[src/rtl/i2c_slave_pkg.sv]
// Shared types and constants for the I2C responder.
// State encoding: bit 3 set marks an ACK-slot state, low bits name the byte phase.
package i2c_pkg;

    typedef enum logic [3:0] {
        IDLE      = 4'b0000,
        ADDR      = 4'b0001,
        RX_BYTE   = 4'b0010,
        TX_BYTE   = 4'b0011,
        WAIT_STOP = 4'b0100,
        ADDR_ACK  = 4'b1001,
        RX_ACK    = 4'b1010,
        TX_ACK    = 4'b1011
    } stateType_I2C_Slave;

    localparam logic [7:0] I2C_IDLE_BYTE = 8'hFF;

endpackage

[src/rtl/i2c_slave_if.sv]
// Bus pins and local byte ports of the I2C responder.
// Local handshakes: o_RxValid/o_TxReq/o_TxUnderrun are single-cycle pulses; i_RxReady and i_TxValid are levels sampled at the moment the byte is consumed or loaded.
interface i2c_slave_if;

    logic       i_SCL;
    logic       i_SDA;
    logic       o_SDA_OE;
    logic [7:0] o_RxData;
    logic       o_RxValid;
    logic       i_RxReady;
    logic [7:0] i_TxData;
    logic       i_TxValid;
    logic       o_TxReq;
    logic       o_TxUnderrun;
    logic       o_Busy;

    modport slave (
        input  i_SCL, i_SDA, i_RxReady, i_TxData, i_TxValid,
        output o_SDA_OE, o_RxData, o_RxValid, o_TxReq, o_TxUnderrun, o_Busy
    );

    modport master (
        output i_SCL, i_SDA, i_RxReady, i_TxData, i_TxValid,
        input  o_SDA_OE, o_RxData, o_RxValid, o_TxReq, o_TxUnderrun, o_Busy
    );

endinterface

[src/rtl/i2c_slave_bus_sync.sv]
// Synchronizes SCL/SDA into the system clock domain and flags SCL edges, START and STOP.
module i2c_bus_sync #(
    parameter int SyncStages = 2
) (
    input  logic i_CLK,
    input  logic i_RESET,
    input  logic i_SCL,
    input  logic i_SDA,
    output logic scl_rise,
    output logic scl_fall,
    output logic sda_sync,
    output logic start_det,
    output logic stop_det
);

    if (SyncStages < 2) begin : g_stage_check
        $error("i2c_bus_sync: SyncStages must be at least 2");
    end

    logic [SyncStages-1:0] scl_pipe;
    logic [SyncStages-1:0] sda_pipe;
    logic                  scl_d;
    logic                  sda_d;
    logic                  scl_s;
    logic                  sda_s;

    // Preset to 1 so a reset never looks like a START on an idle bus.
    always_ff @(posedge i_CLK) begin
        if (i_RESET) begin
            scl_pipe <= '1;
            sda_pipe <= '1;
            scl_d    <= 1'b1;
            sda_d    <= 1'b1;
        end else begin
            scl_pipe <= {scl_pipe[SyncStages-2:0], i_SCL};
            sda_pipe <= {sda_pipe[SyncStages-2:0], i_SDA};
            scl_d    <= scl_s;
            sda_d    <= sda_s;
        end
    end

    assign scl_s     = scl_pipe[SyncStages-1];
    assign sda_s     = sda_pipe[SyncStages-1];
    assign scl_rise  = scl_s & ~scl_d;
    assign scl_fall  = ~scl_s & scl_d;
    assign sda_sync  = sda_s;
    assign start_det = scl_s & scl_d & sda_d & ~sda_s;
    assign stop_det  = scl_s & scl_d & ~sda_d & sda_s;

endmodule

[src/rtl/i2c_slave.sv]
// I2C responder: fixed 7-bit address, open-drain SDA via output enable, no clock stretching.
// Write bytes go out on o_RxData/o_RxValid; read bytes come from i_TxData on o_TxReq.
module i2c_slave
    import i2c_pkg::*;
#(
    parameter int         DataWidth    = 8,
    parameter logic [6:0] SlaveAddress = 7'h50,
    parameter int         SyncStages   = 2
) (
    input  logic               i_CLK,
    input  logic               i_RESET,
    input  logic               i_ENABLE,
    i2c_slave_if.slave         bus,
    output stateType_I2C_Slave o_State
);

    if (DataWidth != 8) begin : g_width_check
        $error("i2c_slave: DataWidth must be 8");
    end

    logic scl_rise, scl_fall, sda_sync, start_det, stop_det;

    i2c_bus_sync #(.SyncStages(SyncStages)) u_sync (
        .i_CLK     (i_CLK),
        .i_RESET   (i_RESET),
        .i_SCL     (bus.i_SCL),
        .i_SDA     (bus.i_SDA),
        .scl_rise  (scl_rise),
        .scl_fall  (scl_fall),
        .sda_sync  (sda_sync),
        .start_det (start_det),
        .stop_det  (stop_det)
    );

    stateType_I2C_Slave state_q, state_n;
    logic [2:0] bit_cnt_q, bit_cnt_n;
    logic [6:0] shift_q, shift_n;
    logic [6:0] tx_shift_q, tx_shift_n;
    logic       rw_q, rw_n;
    logic       ack_q, ack_n;
    logic       slot_q, slot_n;
    logic       matched_q, matched_n;
    logic       oe_q, oe_n;
    logic [7:0] rx_data_q, rx_data_n;
    logic       rx_valid_q, rx_valid_n;
    logic       tx_req_q, tx_req_n;
    logic       underrun_q, underrun_n;
    logic [7:0] tx_next;

    assign tx_next = bus.i_TxValid ? bus.i_TxData : I2C_IDLE_BYTE;

    always_ff @(posedge i_CLK) begin
        if (i_RESET) begin
            state_q    <= IDLE;
            bit_cnt_q  <= '0;
            shift_q    <= '0;
            tx_shift_q <= '0;
            rw_q       <= 1'b0;
            ack_q      <= 1'b0;
            slot_q     <= 1'b0;
            matched_q  <= 1'b0;
            oe_q       <= 1'b0;
            rx_data_q  <= '0;
            rx_valid_q <= 1'b0;
            tx_req_q   <= 1'b0;
            underrun_q <= 1'b0;
        end else begin
            state_q    <= state_n;
            bit_cnt_q  <= bit_cnt_n;
            shift_q    <= shift_n;
            tx_shift_q <= tx_shift_n;
            rw_q       <= rw_n;
            ack_q      <= ack_n;
            slot_q     <= slot_n;
            matched_q  <= matched_n;
            oe_q       <= oe_n;
            rx_data_q  <= rx_data_n;
            rx_valid_q <= rx_valid_n;
            tx_req_q   <= tx_req_n;
            underrun_q <= underrun_n;
        end
    end

    // slot_q: inside an ACK state, 0 = waiting for the fall that drives the slot, 1 = waiting for the fall that ends it.
    always_comb begin
        state_n    = state_q;
        bit_cnt_n  = bit_cnt_q;
        shift_n    = shift_q;
        tx_shift_n = tx_shift_q;
        rw_n       = rw_q;
        ack_n      = ack_q;
        slot_n     = slot_q;
        matched_n  = matched_q;
        oe_n       = oe_q;
        rx_data_n  = rx_data_q;
        rx_valid_n = 1'b0;
        tx_req_n   = 1'b0;
        underrun_n = 1'b0;
        if (!i_ENABLE || stop_det || start_det) begin
            state_n   = (i_ENABLE && start_det && !stop_det) ? ADDR : IDLE;
            bit_cnt_n = '0;
            slot_n    = 1'b0;
            matched_n = 1'b0;
            oe_n      = 1'b0;
        end else begin
            unique case (state_q)
                IDLE: ;
                ADDR: if (scl_rise) begin
                    shift_n   = {shift_q[5:0], sda_sync};
                    bit_cnt_n = bit_cnt_q + 3'd1;
                    if (bit_cnt_q == 3'd7) begin
                        rw_n   = sda_sync;
                        slot_n = 1'b0;
                        if (shift_q == SlaveAddress) begin
                            state_n   = ADDR_ACK;
                            matched_n = 1'b1;
                        end else begin
                            state_n = WAIT_STOP;
                        end
                    end
                end
                ADDR_ACK: if (scl_fall) begin
                    if (!slot_q) begin
                        oe_n     = 1'b1;
                        slot_n   = 1'b1;
                        tx_req_n = rw_q;
                    end else begin
                        slot_n    = 1'b0;
                        bit_cnt_n = '0;
                        if (rw_q) begin
                            tx_shift_n = tx_next[6:0];
                            oe_n       = ~tx_next[7];
                            underrun_n = ~bus.i_TxValid;
                            state_n    = TX_BYTE;
                        end else begin
                            oe_n    = 1'b0;
                            state_n = RX_BYTE;
                        end
                    end
                end
                RX_BYTE: if (scl_rise) begin
                    shift_n   = {shift_q[5:0], sda_sync};
                    bit_cnt_n = bit_cnt_q + 3'd1;
                    if (bit_cnt_q == 3'd7) begin
                        ack_n   = bus.i_RxReady;
                        slot_n  = 1'b0;
                        state_n = RX_ACK;
                        if (bus.i_RxReady) begin
                            rx_data_n  = {shift_q, sda_sync};
                            rx_valid_n = 1'b1;
                        end
                    end
                end
                RX_ACK: if (scl_fall) begin
                    if (!slot_q) begin
                        oe_n   = ack_q;
                        slot_n = 1'b1;
                    end else begin
                        oe_n      = 1'b0;
                        slot_n    = 1'b0;
                        bit_cnt_n = '0;
                        state_n   = RX_BYTE;
                    end
                end
                TX_BYTE: if (scl_fall) begin
                    if (bit_cnt_q == 3'd7) begin
                        oe_n      = 1'b0;
                        bit_cnt_n = '0;
                        tx_req_n  = 1'b1;
                        slot_n    = 1'b0;
                        state_n   = TX_ACK;
                    end else begin
                        tx_shift_n = {tx_shift_q[5:0], 1'b1};
                        oe_n       = ~tx_shift_q[6];
                        bit_cnt_n  = bit_cnt_q + 3'd1;
                    end
                end
                TX_ACK: begin
                    if (scl_rise) begin
                        if (sda_sync) state_n = WAIT_STOP;
                        else          slot_n  = 1'b1;
                    end else if (scl_fall && slot_q) begin
                        tx_shift_n = tx_next[6:0];
                        oe_n       = ~tx_next[7];
                        underrun_n = ~bus.i_TxValid;
                        slot_n     = 1'b0;
                        bit_cnt_n  = '0;
                        state_n    = TX_BYTE;
                    end
                end
                WAIT_STOP: oe_n = 1'b0;
                default: begin
                    state_n = IDLE;
                    oe_n    = 1'b0;
                end
            endcase
        end
    end

    assign bus.o_SDA_OE     = oe_q;
    assign bus.o_RxData     = rx_data_q;
    assign bus.o_RxValid    = rx_valid_q;
    assign bus.o_TxReq      = tx_req_q;
    assign bus.o_TxUnderrun = underrun_q;
    assign bus.o_Busy       = matched_q && (state_q != IDLE) && (state_q != ADDR);
    assign o_State          = state_q;

endmodule

[src/flat_wrapper.sv]
// flat-port wrapper written by rule: the top's interface ports become plain ports
module i2c_slave_flat import i2c_pkg::*;
#(
    parameter int         DataWidth    = 8,
    parameter logic [6:0] SlaveAddress = 7'h50,
    parameter int         SyncStages   = 2
)
  (i_CLK, i_RESET, i_ENABLE, o_State, bus_i_SCL, bus_i_SDA, bus_i_RxReady, bus_i_TxData, bus_i_TxValid, bus_o_SDA_OE, bus_o_RxData, bus_o_RxValid, bus_o_TxReq, bus_o_TxUnderrun, bus_o_Busy);
  i2c_slave_if bus_i ();
  input  logic i_CLK;
  input  logic i_RESET;
  input  logic i_ENABLE;
  output stateType_I2C_Slave o_State;
  input wire logic [$bits(bus_i.i_SCL)-1:0] bus_i_SCL;
  input wire logic [$bits(bus_i.i_SDA)-1:0] bus_i_SDA;
  input wire logic [$bits(bus_i.i_RxReady)-1:0] bus_i_RxReady;
  input wire logic [$bits(bus_i.i_TxData)-1:0] bus_i_TxData;
  input wire logic [$bits(bus_i.i_TxValid)-1:0] bus_i_TxValid;
  output wire logic [$bits(bus_i.o_SDA_OE)-1:0] bus_o_SDA_OE;
  output wire logic [$bits(bus_i.o_RxData)-1:0] bus_o_RxData;
  output wire logic [$bits(bus_i.o_RxValid)-1:0] bus_o_RxValid;
  output wire logic [$bits(bus_i.o_TxReq)-1:0] bus_o_TxReq;
  output wire logic [$bits(bus_i.o_TxUnderrun)-1:0] bus_o_TxUnderrun;
  output wire logic [$bits(bus_i.o_Busy)-1:0] bus_o_Busy;
  assign bus_i.i_SCL = bus_i_SCL;
  assign bus_i.i_SDA = bus_i_SDA;
  assign bus_i.i_RxReady = bus_i_RxReady;
  assign bus_i.i_TxData = bus_i_TxData;
  assign bus_i.i_TxValid = bus_i_TxValid;
  assign bus_o_SDA_OE = bus_i.o_SDA_OE;
  assign bus_o_RxData = bus_i.o_RxData;
  assign bus_o_RxValid = bus_i.o_RxValid;
  assign bus_o_TxReq = bus_i.o_TxReq;
  assign bus_o_TxUnderrun = bus_i.o_TxUnderrun;
  assign bus_o_Busy = bus_i.o_Busy;
  i2c_slave #(.DataWidth(DataWidth), .SlaveAddress(SlaveAddress), .SyncStages(SyncStages)) u_core (.i_CLK(i_CLK), .i_RESET(i_RESET), .i_ENABLE(i_ENABLE), .bus(bus_i), .o_State(o_State));
endmodule
[config.mk]
export PLATFORM = asap7
export DESIGN_NAME = i2c_slave_flat
export DESIGN_NICKNAME = d
export VERILOG_FILES = /design/src/rtl/i2c_slave_pkg.sv /design/src/rtl/i2c_slave_if.sv /design/src/rtl/i2c_slave_bus_sync.sv /design/src/rtl/i2c_slave.sv /design/src/flat_wrapper.sv
export SDC_FILE = /design/constraint.sdc
export NUM_CORES = 1
export LEC_CHECK = 0
export BUFFER_PORTS_ARGS = -buffer_cell BUFx2_ASAP7_75t_R
export CORE_ASPECT_RATIO = 1.75
export CORE_MARGIN = 1.2
export CORE_UTILIZATION = 30
export CORNER = WC
export DETAILED_ROUTE_END_ITERATION = 6
export PLACE_DENSITY_LB_ADDON = 0.25
export SKIP_CTS_REPAIR_TIMING = 1
export SYNTH_ARGS = -nofsm -noshare
export SYNTH_HDL_FRONTEND = slang
export SYNTH_SLANG_ARGS = --single-unit
[constraint.sdc]
# times in ps, capacitances in fF
create_clock -name i_CLK -period 870 [get_ports i_CLK]
set_input_delay 174 -clock i_CLK [delete_from_list [all_inputs] [get_ports i_CLK]]
set_output_delay 174 -clock i_CLK [all_outputs]
set_load 1 [all_outputs]
[asap7_excerpts/config.mk]
# Excerpt of asap7/config.mk
# The design's config.mk overrides what is set with ?=.
export DONT_USE_CELLS          = *x1p*_ASAP7* *xp*_ASAP7*
export DONT_USE_CELLS          += SDF* ICG*
export PLACE_DENSITY ?= 0.60
export MIN_ROUTING_LAYER       ?= M2
export MIN_CLK_ROUTING_LAYER   ?= M4
export MAX_ROUTING_LAYER       ?= M7
[asap7_excerpts/tech.lef]
# Excerpt of asap7/lef/asap7_tech_1x_201209.lef
LAYER M1
  TYPE ROUTING ;
  DIRECTION VERTICAL ;
  PITCH 0.036 ;
  WIDTH 0.018 ;
END M1
LAYER M2
  TYPE ROUTING ;
  DIRECTION HORIZONTAL ;
  WIDTH 0.018 ;
  PITCH 0.045 0.036 ;
END M2
LAYER M3
  TYPE ROUTING ;
  DIRECTION VERTICAL ;
  PITCH 0.036 ;
  WIDTH 0.018 ;
END M3
LAYER M4
  TYPE ROUTING ;
  DIRECTION HORIZONTAL ;
  PITCH 0.048 ;
  WIDTH 0.024 ;
END M4
LAYER M5
  TYPE ROUTING ;
  DIRECTION VERTICAL ;
  PITCH 0.048 ;
  WIDTH 0.024 ;
END M5
LAYER M6
  TYPE ROUTING ;
  DIRECTION HORIZONTAL ;
  PITCH 0.064 ;
  WIDTH 0.032 ;
END M6
LAYER M7
  TYPE ROUTING ;
  DIRECTION VERTICAL ;
  PITCH 0.064 ;
  WIDTH 0.032 ;
  TYPE ROUTING ;
  DIRECTION VERTICAL ;
END M7
# Excerpt of asap7/lef/asap7sc7p5t_28_R_1x_220121a.lef
SITE asap7sc7p5t
  CLASS CORE ;
  SIZE 0.054 BY 0.270 ;
END asap7sc7p5t
[asap7_excerpts/setRC.tcl]
# Excerpt of asap7/setRC.tcl
# Resistance in kohm and capacitance in fF, per um of wire. Final timing uses extracted values instead.
set_layer_rc -layer M2 -resistance 4.62311E-02 -capacitance 1.84542E-01
set_layer_rc -layer M3 -resistance 3.63251E-02 -capacitance 1.53955E-01
set_layer_rc -layer M4 -resistance 2.03083E-02 -capacitance 1.89434E-01
set_layer_rc -layer M5 -resistance 1.93005E-02 -capacitance 1.71593E-01
set_layer_rc -layer M6 -resistance 1.18619E-02 -capacitance 1.76146E-01
set_layer_rc -layer M7 -resistance 1.25311E-02 -capacitance 1.47030E-01
set_wire_rc -signal -resistance 3.23151E-02 -capacitance 1.73323E-01
set_wire_rc -clock -resistance 5.13971E-02 -capacitance 1.44549E-01
[asap7_excerpts/cells.lib]
/* An excerpt, not the whole library; the values are those that the flow read. Cells: for some kinds
   of gate, the type with the most instances after synthesis of the first run. It also covers part
   of the worst setup path after layout of the first run. Delay tables are given for some arcs of
   that path, cut to the rows and columns near its slews and loads. Of an arc's conditions, only
   those that set its delay on the path are kept. Units and nominal conditions, the same in each
   file, are given once. Other cells, attributes and tables are omitted. */
/* asap7/lib/NLDM/asap7sc7p5t_INVBUF_RVT_SS_nldm_220122.lib.gz */
library (asap7sc7p5t_INVBUF_RVT_SS_nldm_211120) {
  delay_model : table_lookup;
  capacitive_load_unit (1,ff);
  leakage_power_unit : "1pW";
  time_unit : "1ps";
  voltage_unit : "1V";
  input_threshold_pct_fall : 50;
  input_threshold_pct_rise : 50;
  nom_temperature : 100;
  nom_voltage : 0.63;
  output_threshold_pct_fall : 50;
  output_threshold_pct_rise : 50;
  slew_lower_threshold_pct_fall : 10;
  slew_lower_threshold_pct_rise : 10;
  slew_upper_threshold_pct_fall : 90;
  slew_upper_threshold_pct_rise : 90;
  operating_conditions (PVT_0P63V_100C) {
    process : 1;
    temperature : 100;
    voltage : 0.63;
  }
  cell (INVx1_ASAP7_75t_R) {
    area : 0.04374;
    leakage_power () {
      value : 707.158;
    }
    pin (Y) {
      direction : output;
      function : "!A";
      max_capacitance : 46.08;
    }
    pin (A) {
      direction : input;
      capacitance : 0.578766;
    }
  }
}
/* asap7/lib/NLDM/asap7sc7p5t_OA_RVT_SS_nldm_211120.lib.gz */
library (asap7sc7p5t_OA_RVT_SS_nldm_211120) {
  lu_table_template (delay_template_7x7_x1) {
    variable_1 : input_net_transition;
    variable_2 : total_output_net_capacitance;
  }
  cell (OA211x2_ASAP7_75t_R) {
    area : 0.11664;
    pin (Y) {
      direction : output;
      function : "(A1 * B * C) + (A2 * B * C)";
      max_capacitance : 92.16;
      timing () {
        related_pin : "B";
        timing_sense : positive_unate;
        timing_type : combinational;
        when : "(A1 * !A2 * C)";
        cell_rise (delay_template_7x7_x1) {
          index_1 ("80, 160");
          index_2 ("1.44, 2.88");
          values ( \
            "56.939, 63.5229", \
            "69.511, 76.3504" \
          );
        }
      }
    }
    pin (A1) {
      direction : input;
      capacitance : 0.452518;
    }
    pin (A2) {
      direction : input;
      capacitance : 0.481403;
    }
    pin (B) {
      direction : input;
      capacitance : 0.364942;
    }
    pin (C) {
      direction : input;
      capacitance : 0.375156;
    }
  }
  cell (OA21x2_ASAP7_75t_R) {
    area : 0.10206;
    pin (Y) {
      direction : output;
      function : "(A1 * B) + (A2 * B)";
      max_capacitance : 92.16;
      timing () {
        related_pin : "A1";
        timing_sense : positive_unate;
        timing_type : combinational;
        cell_rise (delay_template_7x7_x1) {
          index_1 ("40, 80, 160");
          index_2 ("1.44, 2.88, 5.76");
          values ( \
            "41.7221, 47.4843, 57.5448", \
            "52.1148, 57.9889, 68.2096", \
            "66.5878, 72.7347, 82.9906" \
          );
        }
      }
      timing () {
        related_pin : "A2";
        timing_sense : positive_unate;
        timing_type : combinational;
        cell_rise (delay_template_7x7_x1) {
          index_1 ("10, 20");
          index_2 ("1.44, 2.88");
          values ( \
            "31.1378, 36.9426", \
            "34.4244, 40.1702" \
          );
        }
      }
    }
    pin (A1) {
      direction : input;
      capacitance : 0.513005;
    }
    pin (A2) {
      direction : input;
      capacitance : 0.542924;
    }
    pin (B) {
      direction : input;
      capacitance : 0.531608;
    }
  }
}
/* asap7/lib/NLDM/asap7sc7p5t_SEQ_RVT_SS_nldm_220123.lib */
library (asap7sc7p5t_SEQ_RVT_SS_nldm_220123) {
  lu_table_template (delay_template_7x7) {
    variable_1 : input_net_transition;
    variable_2 : total_output_net_capacitance;
  }
  cell (DFFHQNx1_ASAP7_75t_R) {
    area : 0.2916;
    leakage_power () {
      value : 3148.24;
    }
    pin (QN) {
      direction : output;
      function : "IQN";
      max_capacitance : 46.08;
      timing () {
        related_pin : "CLK";
        timing_sense : non_unate;
        timing_type : rising_edge;
        cell_rise (delay_template_7x7) {
          index_1 ("20, 40, 80, 160");
          index_2 ("5.76, 11.52, 23.04");
          values ( \
            "115.641, 153.635, 227.579", \
            "122.435, 160.434, 234.392", \
            "132.8, 170.79, 244.732", \
            "147.51, 185.513, 259.439" \
          );
        }
      }
    }
    pin (CLK) {
      direction : input;
      capacitance : 0.446638;
    }
    pin (D) {
      direction : input;
      capacitance : 0.524726;
    }
    ff (IQN,IQNN) {
      clocked_on : "CLK";
      next_state : "!D";
    }
  }
}
/* asap7/lib/NLDM/asap7sc7p5t_SIMPLE_RVT_SS_nldm_211120.lib.gz */
library (asap7sc7p5t_SIMPLE_RVT_SS_nldm_211120) {
  lu_table_template (delay_template_7x7_x1) {
    variable_1 : input_net_transition;
    variable_2 : total_output_net_capacitance;
  }
  cell (AND4x2_ASAP7_75t_R) {
    area : 0.11664;
    pin (Y) {
      direction : output;
      function : "(A * B * C * D)";
      max_capacitance : 92.16;
      timing () {
        related_pin : "D";
        timing_sense : positive_unate;
        timing_type : combinational;
        cell_rise (delay_template_7x7_x1) {
          index_1 ("10, 20, 40");
          index_2 ("5.76, 11.52");
          values ( \
            "72.8452, 93.4644", \
            "74.7944, 95.4031", \
            "78.1732, 98.7874" \
          );
        }
      }
    }
    pin (A) {
      direction : input;
      capacitance : 0.551918;
    }
    pin (B) {
      direction : input;
      capacitance : 0.510145;
    }
    pin (C) {
      direction : input;
      capacitance : 0.506516;
    }
    pin (D) {
      direction : input;
      capacitance : 0.524189;
    }
  }
  cell (NAND2x1_ASAP7_75t_R) {
    area : 0.08748;
    leakage_power () {
      value : 1019.9;
    }
    pin (Y) {
      direction : output;
      function : "(!A) + (!B)";
      max_capacitance : 46.08;
      timing () {
        related_pin : "B";
        timing_sense : negative_unate;
        timing_type : combinational;
        cell_rise (delay_template_7x7_x1) {
          index_1 ("80, 160, 320");
          index_2 ("1.44, 2.88, 5.76, 11.52");
          values ( \
            "39.3122, 52.6255, 72.7843, 109.539", \
            "53.0757, 71.5333, 99.1841, 140.36", \
            "71.9807, 96.7436, 134.789, 192.036" \
          );
        }
      }
    }
    pin (A) {
      direction : input;
      capacitance : 0.924899;
    }
    pin (B) {
      direction : input;
      capacitance : 0.924444;
    }
  }
  cell (NOR2x2_ASAP7_75t_R) {
    area : 0.1458;
    pin (Y) {
      direction : output;
      function : "(!A * !B)";
      max_capacitance : 92.16;
      timing () {
        related_pin : "B";
        timing_sense : negative_unate;
        timing_type : combinational;
        cell_fall (delay_template_7x7_x1) {
          index_1 ("160, 320");
          index_2 ("5.76, 11.52");
          values ( \
            "64.3616, 87.7314", \
            "89.3344, 121.215" \
          );
        }
      }
    }
    pin (A) {
      direction : input;
      capacitance : 1.81013;
    }
    pin (B) {
      direction : input;
      capacitance : 1.92722;
    }
  }
}
* The excerpt's cells in the synthesized netlist of the first run *
instances and area
  library cell                   number  total area (um^2)
  DFFHQNx1                       43      12.539
  INVx1                          42      1.837
  NAND2x1                        31      2.712
  OA211x2                        28      3.266
  OA21x2                         14      1.429
  NOR2x2                         1       0.146
  AND4x2                         1       0.117
  types not in the excerpt (27)  138     13.486
  all cells                      298     35.531

* Slew, load and delay along the final worst setup path of the first run *
Loads are pin plus wire capacitance. Wire resistance can move a delay away from a plain table lookup.

launch
  path kind = register to register
  launch clock arrival = 83.6 ps

arcs
  library cell  arc        edges         input wire delay (ps)  slew at the input (ps)  fanout  load (fF)  arc delay (ps)  arrival at the output (ps)
  DFFHQNx1      CLK to QN  rise to rise  0.0                    41.3                    11      10.74      155.0           238.6
  NOR2x2        B to Y     rise to fall  1.4                    172.4                   10      7.36       72.3            312.3
  NAND2x1       B to Y     fall to rise  1.6                    80.2                    7       4.46       63.5            377.5
  OA21x2        A1 to Y    rise to rise  0.4                    82.8                    1       0.56       49.0            426.9
  AND4x2        D to Y     rise to rise  0.0                    17.4                    14      10.98      92.1            519.0
  OA211x2       B to Y     rise to rise  2.0                    96.4                    1       0.69       56.1            577.0
  OA21x2        A2 to Y    rise to rise  0.1                    19.1                    1       0.79       31.5            608.6

end of the path
  arrival time = 608.6 ps
  required time = 933.0 ps
  path slack = 324.4 ps

==> flow_summary.ini, run 1 <==
[status]
status = finished, final reports clean

[floorplanning]
start_util_pct = 31.0
die-area_um2 = 178
fp-row-count = 52
io_pins = 32
die_width_um = 10.6
core_area_um2 = 114
fp.dieH_um = 16.8

[cts]
clk_latency_ps = 84
cts_buffer_depth = 2
cts_htree_levels = 2
clk_pin_slew_ps = 41
cts_root_buffer = BUFx4
cts_buffers = 5
cts_sinks = 43
cts_tree = done

[power]
leakage_uw = 0.521
ir_drop_mv = 0.774
powerDensity_nw_per_um2 = 2500

[synth]
synthCells = 298
syn_area_per_cell_um2 = 0.119
ys_ff_latch = 43
syn_nets = 313
ys.warnings.count = 1
synth_cell_type_count = 34
synth_seq_area_share_pct = 35.3
syn-cell-area_um2 = 35.5

[timing]
fin_crit_ps = 546
max_freq_mhz = 1830
clock_skew_ps = 6.23
finalSetupViolCount = 0
setup_ws_ps = 324
worstMarginPinSlew_ps = 172
rsz0062_at_grt = false
fin_crit_sh_pct = 62.7
drv_slew = 0
maxSlewHeadroom_pct = 46.1
setup_tns_ps = 0
hold_violations = 0

[placement]
portBuffers = 31
dp_cells = 396
gp_congestion = 0.551
hpwl_um = 546
dp_slack_ps = 338

[worst_setup_path]
worstSetupStartpointType = flip-flop
cp.arrival_ps = 609
critPathCapture = u_core.tx_shift_q[3]$_SDFFE_PP0P_
endpoint_kind = flip-flop
timing.rr.start = u_core.o_State[1]$_SDFFE_PP0P_
crit_type = flip-flop to flip-flop
ff2ff_setup_slack_ps = 324
startpoint = u_core.o_State[1]$_SDFFE_PP0P_
crit_fanout = 14
required_ps = 933
rr_worst_depth = 6
r2r-end = u_core.tx_shift_q[3]$_SDFFE_PP0P_

[routing]
via_per_inst = 6.04
drt_first_pass_iters = 2
vias = 2440
wl_um = 710
first_iter_violations = 72
ant_nets = 0
drc_errors = 0
avgRoutedWirePerCell_um = 1.76

[finish]
area_growth_pct = 9.93
antennaDiodeCount = 0
finish.utilization_pct = 34.1
fin_nets = 314
fin_cells = 404
final_cell_mix = 43 x DFFHQNx1, 42 x INVx1, 32 x BUFx2
final_common_cell = DFFHQNx1
layout-drive-gt1-share_pct = 35.3

[flow_run]
maxCapViolations = 0

[global_routing]
grt_pass1_vias = 2360
gr-total-overflow = 0
grt_pass1_wl_mm = 1.12
grt_max_degree = 33
track_usage_pct = 4.99

[worst_hold_path]
hp-class = flip-flop to flip-flop
-- final cells by class --
type                            count  area (µm²)
Clock buffer                        8        1.59
Multi-Input combinational cell    173        17.6
Fill cell                         575        75.4
Tap cell                          104        3.03
Inverter                           44        1.97
Timing Repair Buffer               32        2.33
Sequential cell                    43        12.5
-- worst min-delay path by stage --
stage	cells after the start	to	startpoint
2_1_floorplan	1	u_core.u_sync.scl_pipe[1]$_SDFF_PP1_	u_core.u_sync.scl_pipe[0]$_SDFF_PP1_
3_3_place_gp	1	u_core.u_sync.scl_pipe[1]$_SDFF_PP1_	u_core.u_sync.scl_pipe[0]$_SDFF_PP1_
3_5_place_dp	1	u_core.u_sync.sda_pipe[1]$_SDFF_PP1_	u_core.u_sync.sda_pipe[0]$_SDFF_PP1_
4_1_cts	1	u_core.u_sync.sda_pipe[1]$_SDFF_PP1_	u_core.u_sync.sda_pipe[0]$_SDFF_PP1_
5_1_grt	1	u_core.u_sync.scl_pipe[1]$_SDFF_PP1_	u_core.u_sync.scl_pipe[0]$_SDFF_PP1_
6_report	1	u_core.u_sync.scl_pipe[1]$_SDFF_PP1_	u_core.u_sync.scl_pipe[0]$_SDFF_PP1_
-- synth_stat cells --
master | instances | area [µm²]
AO221x1 | 2 | 0.292
NOR3x1 | 1 | 0.160
BUFx3 | 5 | 0.437
NAND2x1 | 31 | 2.71
BUFx6f | 8 | 1.17
XOR2x2 | 1 | 0.160
OR2x2 | 3 | 0.262
AND4x2 | 1 | 0.117
OR4x1 | 4 | 0.408
AND5x1 | 5 | 0.583
INVx2 | 1 | 0.0583
OAI21x1 | 3 | 0.350
BUFx2 | 25 | 1.82
OA21x2 | 14 | 1.43
AO31x2 | 1 | 0.233
INVx3 | 1 | 0.0729
AND2x2 | 10 | 0.875
AND3x2 | 1 | 0.102
AO33x2 | 1 | 0.146
OR3x1 | 12 | 1.05
OR5x1 | 1 | 0.117
AO32x1 | 2 | 0.233
AOI21x1 | 3 | 0.350
XNOR2x2 | 1 | 0.160
NOR2x1 | 9 | 0.787
AND4x1 | 11 | 1.12
AND3x1 | 12 | 1.05
OA211x2 | 28 | 3.27
INVx1 | 42 | 1.84
NOR2x2 | 1 | 0.146
DFFHQNx1 | 43 | 12.5
AOI22x1 | 1 | 0.146
AO21x1 | 12 | 1.05
AND2x4 | 2 | 0.292
-- worst max-delay path, cell delays in order, from the launching register on --
cell and delay [ps]:
DFFHQNx1 155, NOR2x2 72, NAND2x1 64, OA21x2 49, AND4x2 92, OA211x2 56, OA21x2 31
-- cells by family after synthesis --
logic type      synth area share (%)
flops                           35.3
buf+inv                         15.2
compound gates                  21.1
simple gates                    27.5
xor+xnor                       0.903
-- registers in the layout, summed over array words and instances, names as in the netlist --
register	flops
u_core.rw_q	1
u_core.ack_q	1
u_core.tx_shift_q	7
u_core.o_State	4
u_core.bus.o_SDA_OE	1
u_core.bus.o_RxData	8
u_core.matched_q	1
u_core.bus.o_TxReq	1
u_core.bus.o_RxValid	1
u_core.u_sync.sda_pipe	2
u_core.u_sync.scl_d	1
u_core.u_sync.sda_d	1
u_core.bit_cnt_q	3
u_core.u_sync.scl_pipe	2
u_core.slot_q	1
u_core.shift_q	7
u_core.bus.o_TxUnderrun	1
-- through the flow --
stage | cell area, µm² | total power (µW) | hold WS [ps]
after CTS | 39.1 | 98.5 | 68.8
after global placement | 37.5 | 53.6 | 67.5
after global routing | 39.1 | 100 | 69.9
after detailed placement | 37.5 | 53.6 | 68.9
after floorplan | 35.5 | 52.5 | 67.4
final | 39.1 | 97.8 | 68.3
-- where the power goes --
part	internal (µW)	leakage (µW)	switching, µW
logic	2.08	0.376	2.51
registers	46.0	0.113	0.500
clock network	29.9	0.0323	16.3
-- routing by layer --
layer,share of wire [%],routed length (µm),GRT usage [%],up-vias
M1,-,-,-,997
M5,5.6,40,2.64,0
M2,35,248,9.35,1294
M7,0,0,0,-
M4,4.8,34,1.10,29
M6,0,0,0,0
M3,54,386,11.0,120
No activity file was read; power rests on OpenSTA's default activity.
==> run 2: changes to the inputs <==
--- a/config.mk
+++ b/config.mk
@@ -5,6 +5,7 @@
 export SDC_FILE = /design/constraint.sdc
 export NUM_CORES = 1
 export LEC_CHECK = 0
+export ABC_AREA = 1
 export BUFFER_PORTS_ARGS = -buffer_cell BUFx2_ASAP7_75t_R
 export CORE_ASPECT_RATIO = 1.75
 export CORE_MARGIN = 1.2
==> constraint.sdc (replaced) <==
# times in ps, capacitances in fF
create_clock -name i_CLK -period 510 [get_ports i_CLK]
set_input_delay 102 -clock i_CLK [delete_from_list [all_inputs] [get_ports i_CLK]]
set_output_delay 102 -clock i_CLK [all_outputs]
set_load 1 [all_outputs]
==> run 2 against run 1 <==
Compared with the run above:
- power up 49%
- clock-buffer cell count down 3
- largest cell class unchanged
- non-clock buffer count up 8
- clock power up 5.6%
- die area up 8.5%
- sequential power up 71%
- global-route usage about the same
- sequential share of layout area down 4.1 points
==> flow_summary.ini, run 2 <==
[routing]
wl_um = 757
top_layer = M5
vias = 2528
first_iter_violations = 27
avgRoutedWirePerCell_um = 1.63
wl_m2_um = 247
drt_first_pass_iters = 4
via_per_inst = 5.44
routed-wl-m4_um = 33
ant_nets = 0
drc_errors = 0
dr_wl_m3_um = 433

[timing]
hold_violations = 0
finalSetupViolCount = 0
fin_crit_ps = 458
rsz0062_at_grt = false
clock_skew_ps = 7.78
worstMarginPinSlew_ps = 176
setup_tns_ps = 0
setup_ws_ps = 51.6
fin_crit_sh_pct = 89.9
drv_slew = 0
max_freq_mhz = 2180
maxSlewHeadroom_pct = 45.0

[synth]
syn-cell-area_um2 = 39.2
yosys-top-cells-count = 50 x NAND2x1, 45 x INVx1, 43 x DFFHQNx1, 27 x AOI21x1, 20 x OAI21x1
syn_nets = 338
ys_ff_latch = 43
synth_ff_type = DFFHQNx1
async_flop_share_pct = 0
synth.area.top_cells = DFFHQNx1 32%, NAND2x1 11%, AOI21x1 8.0%, OAI21x1 5.9%, INVx1 5.0%
ys.warnings.count = 1
yosys.area.top_type_share_pct = 32.0
synth_top_area_cell = DFFHQNx1
synth_cell_type_count = 31
syn_area_per_cell_um2 = 0.121
yosysMostFrequentCell = NAND2x1
synthCells = 323
synth_seq_area_share_pct = 32.0

[global_routing]
grt_max_degree = 17
grt_pass1_vias = 2635
gr-total-overflow = 0
grt_pass1_wl_mm = 1.22
track_usage_pct = 4.96

[power]
powerDensity_nw_per_um2 = 3260
leakage_uw = 0.550
ir_drop_mv = 0.915

[cts]
cts_buffers = 5
cts_buffer_depth = 2
clk_pin_slew_ps = 45
cts_root_buffer = BUFx4
cts_tree = done
clk_latency_ps = 86
cts_sinks = 43
cts_htree_levels = 2

[finish]
final_common_cell = NAND2x1
largest_reg_flops = 8
area_growth_pct = 14.2
final_cell_mix = 50 x NAND2x1, 45 x INVx1, 43 x DFFHQNx1
layout-drive-gt1-share_pct = 30.1
stdcell_area_um2 = 44.8
fin_nets = 369
antennaDiodeCount = 0

[placement]
portBuffers = 31
dp_slack_ps = 56.4
hpwl_um = 626
gp_congestion = 0.548
placed_area_um2 = 43.9

[floorplanning]
die-area_um2 = 194
fp.dieH_um = 17.5
core_area_um2 = 128
start_util_pct = 30.8
fp-row-count = 55
die_width_um = 11.0
io_pins = 32

[worst_setup_path]
crit_type = flip-flop to flip-flop
cp.arrival_ps = 522
crit_fanout = 8
worstSetupStartpointType = flip-flop
endpoint_kind = flip-flop
rr_worst_depth = 10
required_ps = 574

[status]
status = finished, final reports clean

[worst_hold_path]
holdPathStages = 2
hp-class = input pin to flip-flop

[flow_run]
maxCapViolations = 0
==> run 2: cell count changes after synthesis, sizes merged, moves of 5 or more <==
cell	change
BUF	-22
OA211	-21
OR3	-10
INV	+11
AOI21	+24
AND4	-9
AND3	-5
NAND2	+28
AND2	-6
NAND3	+13
NOR2	+14
OAI21	+17
==> run 2: path summary, 6_finish.rpt <==
check | from | to | slack (ps)
worst max-delay path | u_core.o_State[3]$_SDFFE_PP0P_ | u_core.bit_cnt_q[0]$_SDFFE_PP0P_ | 52
worst min register to register | u_core.u_sync.scl_pipe[0]$_SDFF_PP1_ | u_core.u_sync.scl_pipe[1]$_SDFF_PP1_ | 59
worst min-delay path | bus_i_RxReady | u_core.bus.o_RxValid$_SDFF_PP0_ | 46
worst max register to register | u_core.o_State[3]$_SDFFE_PP0P_ | u_core.bit_cnt_q[0]$_SDFFE_PP0P_ | 52
==> run 2: worst max-delay path: stages, from the launching register on <==
cell	delay (ps)
DFFHQNx1	123
NAND2x2	49
INVx4	28
NAND2x2	33
INVx4	27
NAND2x2	25
NAND2x2	23
NOR2x1	25
NAND2x1	35
OR2x2	46
AOI21x1	17
==> run 2: area by class of cell <==
cell class                 instances  area [µm²]
clock buffer                       5       0.510
clock inverter                     3       0.350
fill                             649        82.7
inverter                          55        2.76
multi-input combinational        209        22.5
sequential                        43        12.5
tap                              110        3.21
timing repair buffer              40        2.92
==> run 2: logic make-up after synthesis <==
kind of cell / synth area share, %
and+or+nand+nor: 34.2
AOI/OAI and AO/OA: 22.8
buffers and inverters: 10.6
DFF: 32.0
xor gates and xnor gates: 0.409
==> run 2: routing by layer <==
layer	GRT usage, %	vias to the layer above
M2	8.17	1334
M1	-	1086
M4	1.36	30
M5	2.42	0
M6	0	0
M7	0	-
M3	11.9	78
==> run 2: through the flow <==
step / total power (µW) / util, % / cells / hold slack, ps
final: 146 / 35.1 / 465 / 46.0
after global routing: 151 / 35.1 / 465 / 42.4
after CTS: 148 / 35.1 / 465 / 43.5
after detailed placement: 101 / 34.5 / 457 / 69.0
after global placement: 101 / 34.5 / 457 / 68.1
after floorplan: 97.5 / - / 323 / 67.4
==> run 2: where the power goes <==
part / switching, µW / leakage [µW] / internal, µW
Clock: 31.2 / 0.0146 / 17.6
Sequential: 0.869 / 0.113 / 78.7
Combinational: 10.8 / 0.423 / 6.38
Total: 42.9 / 0.550 / 103
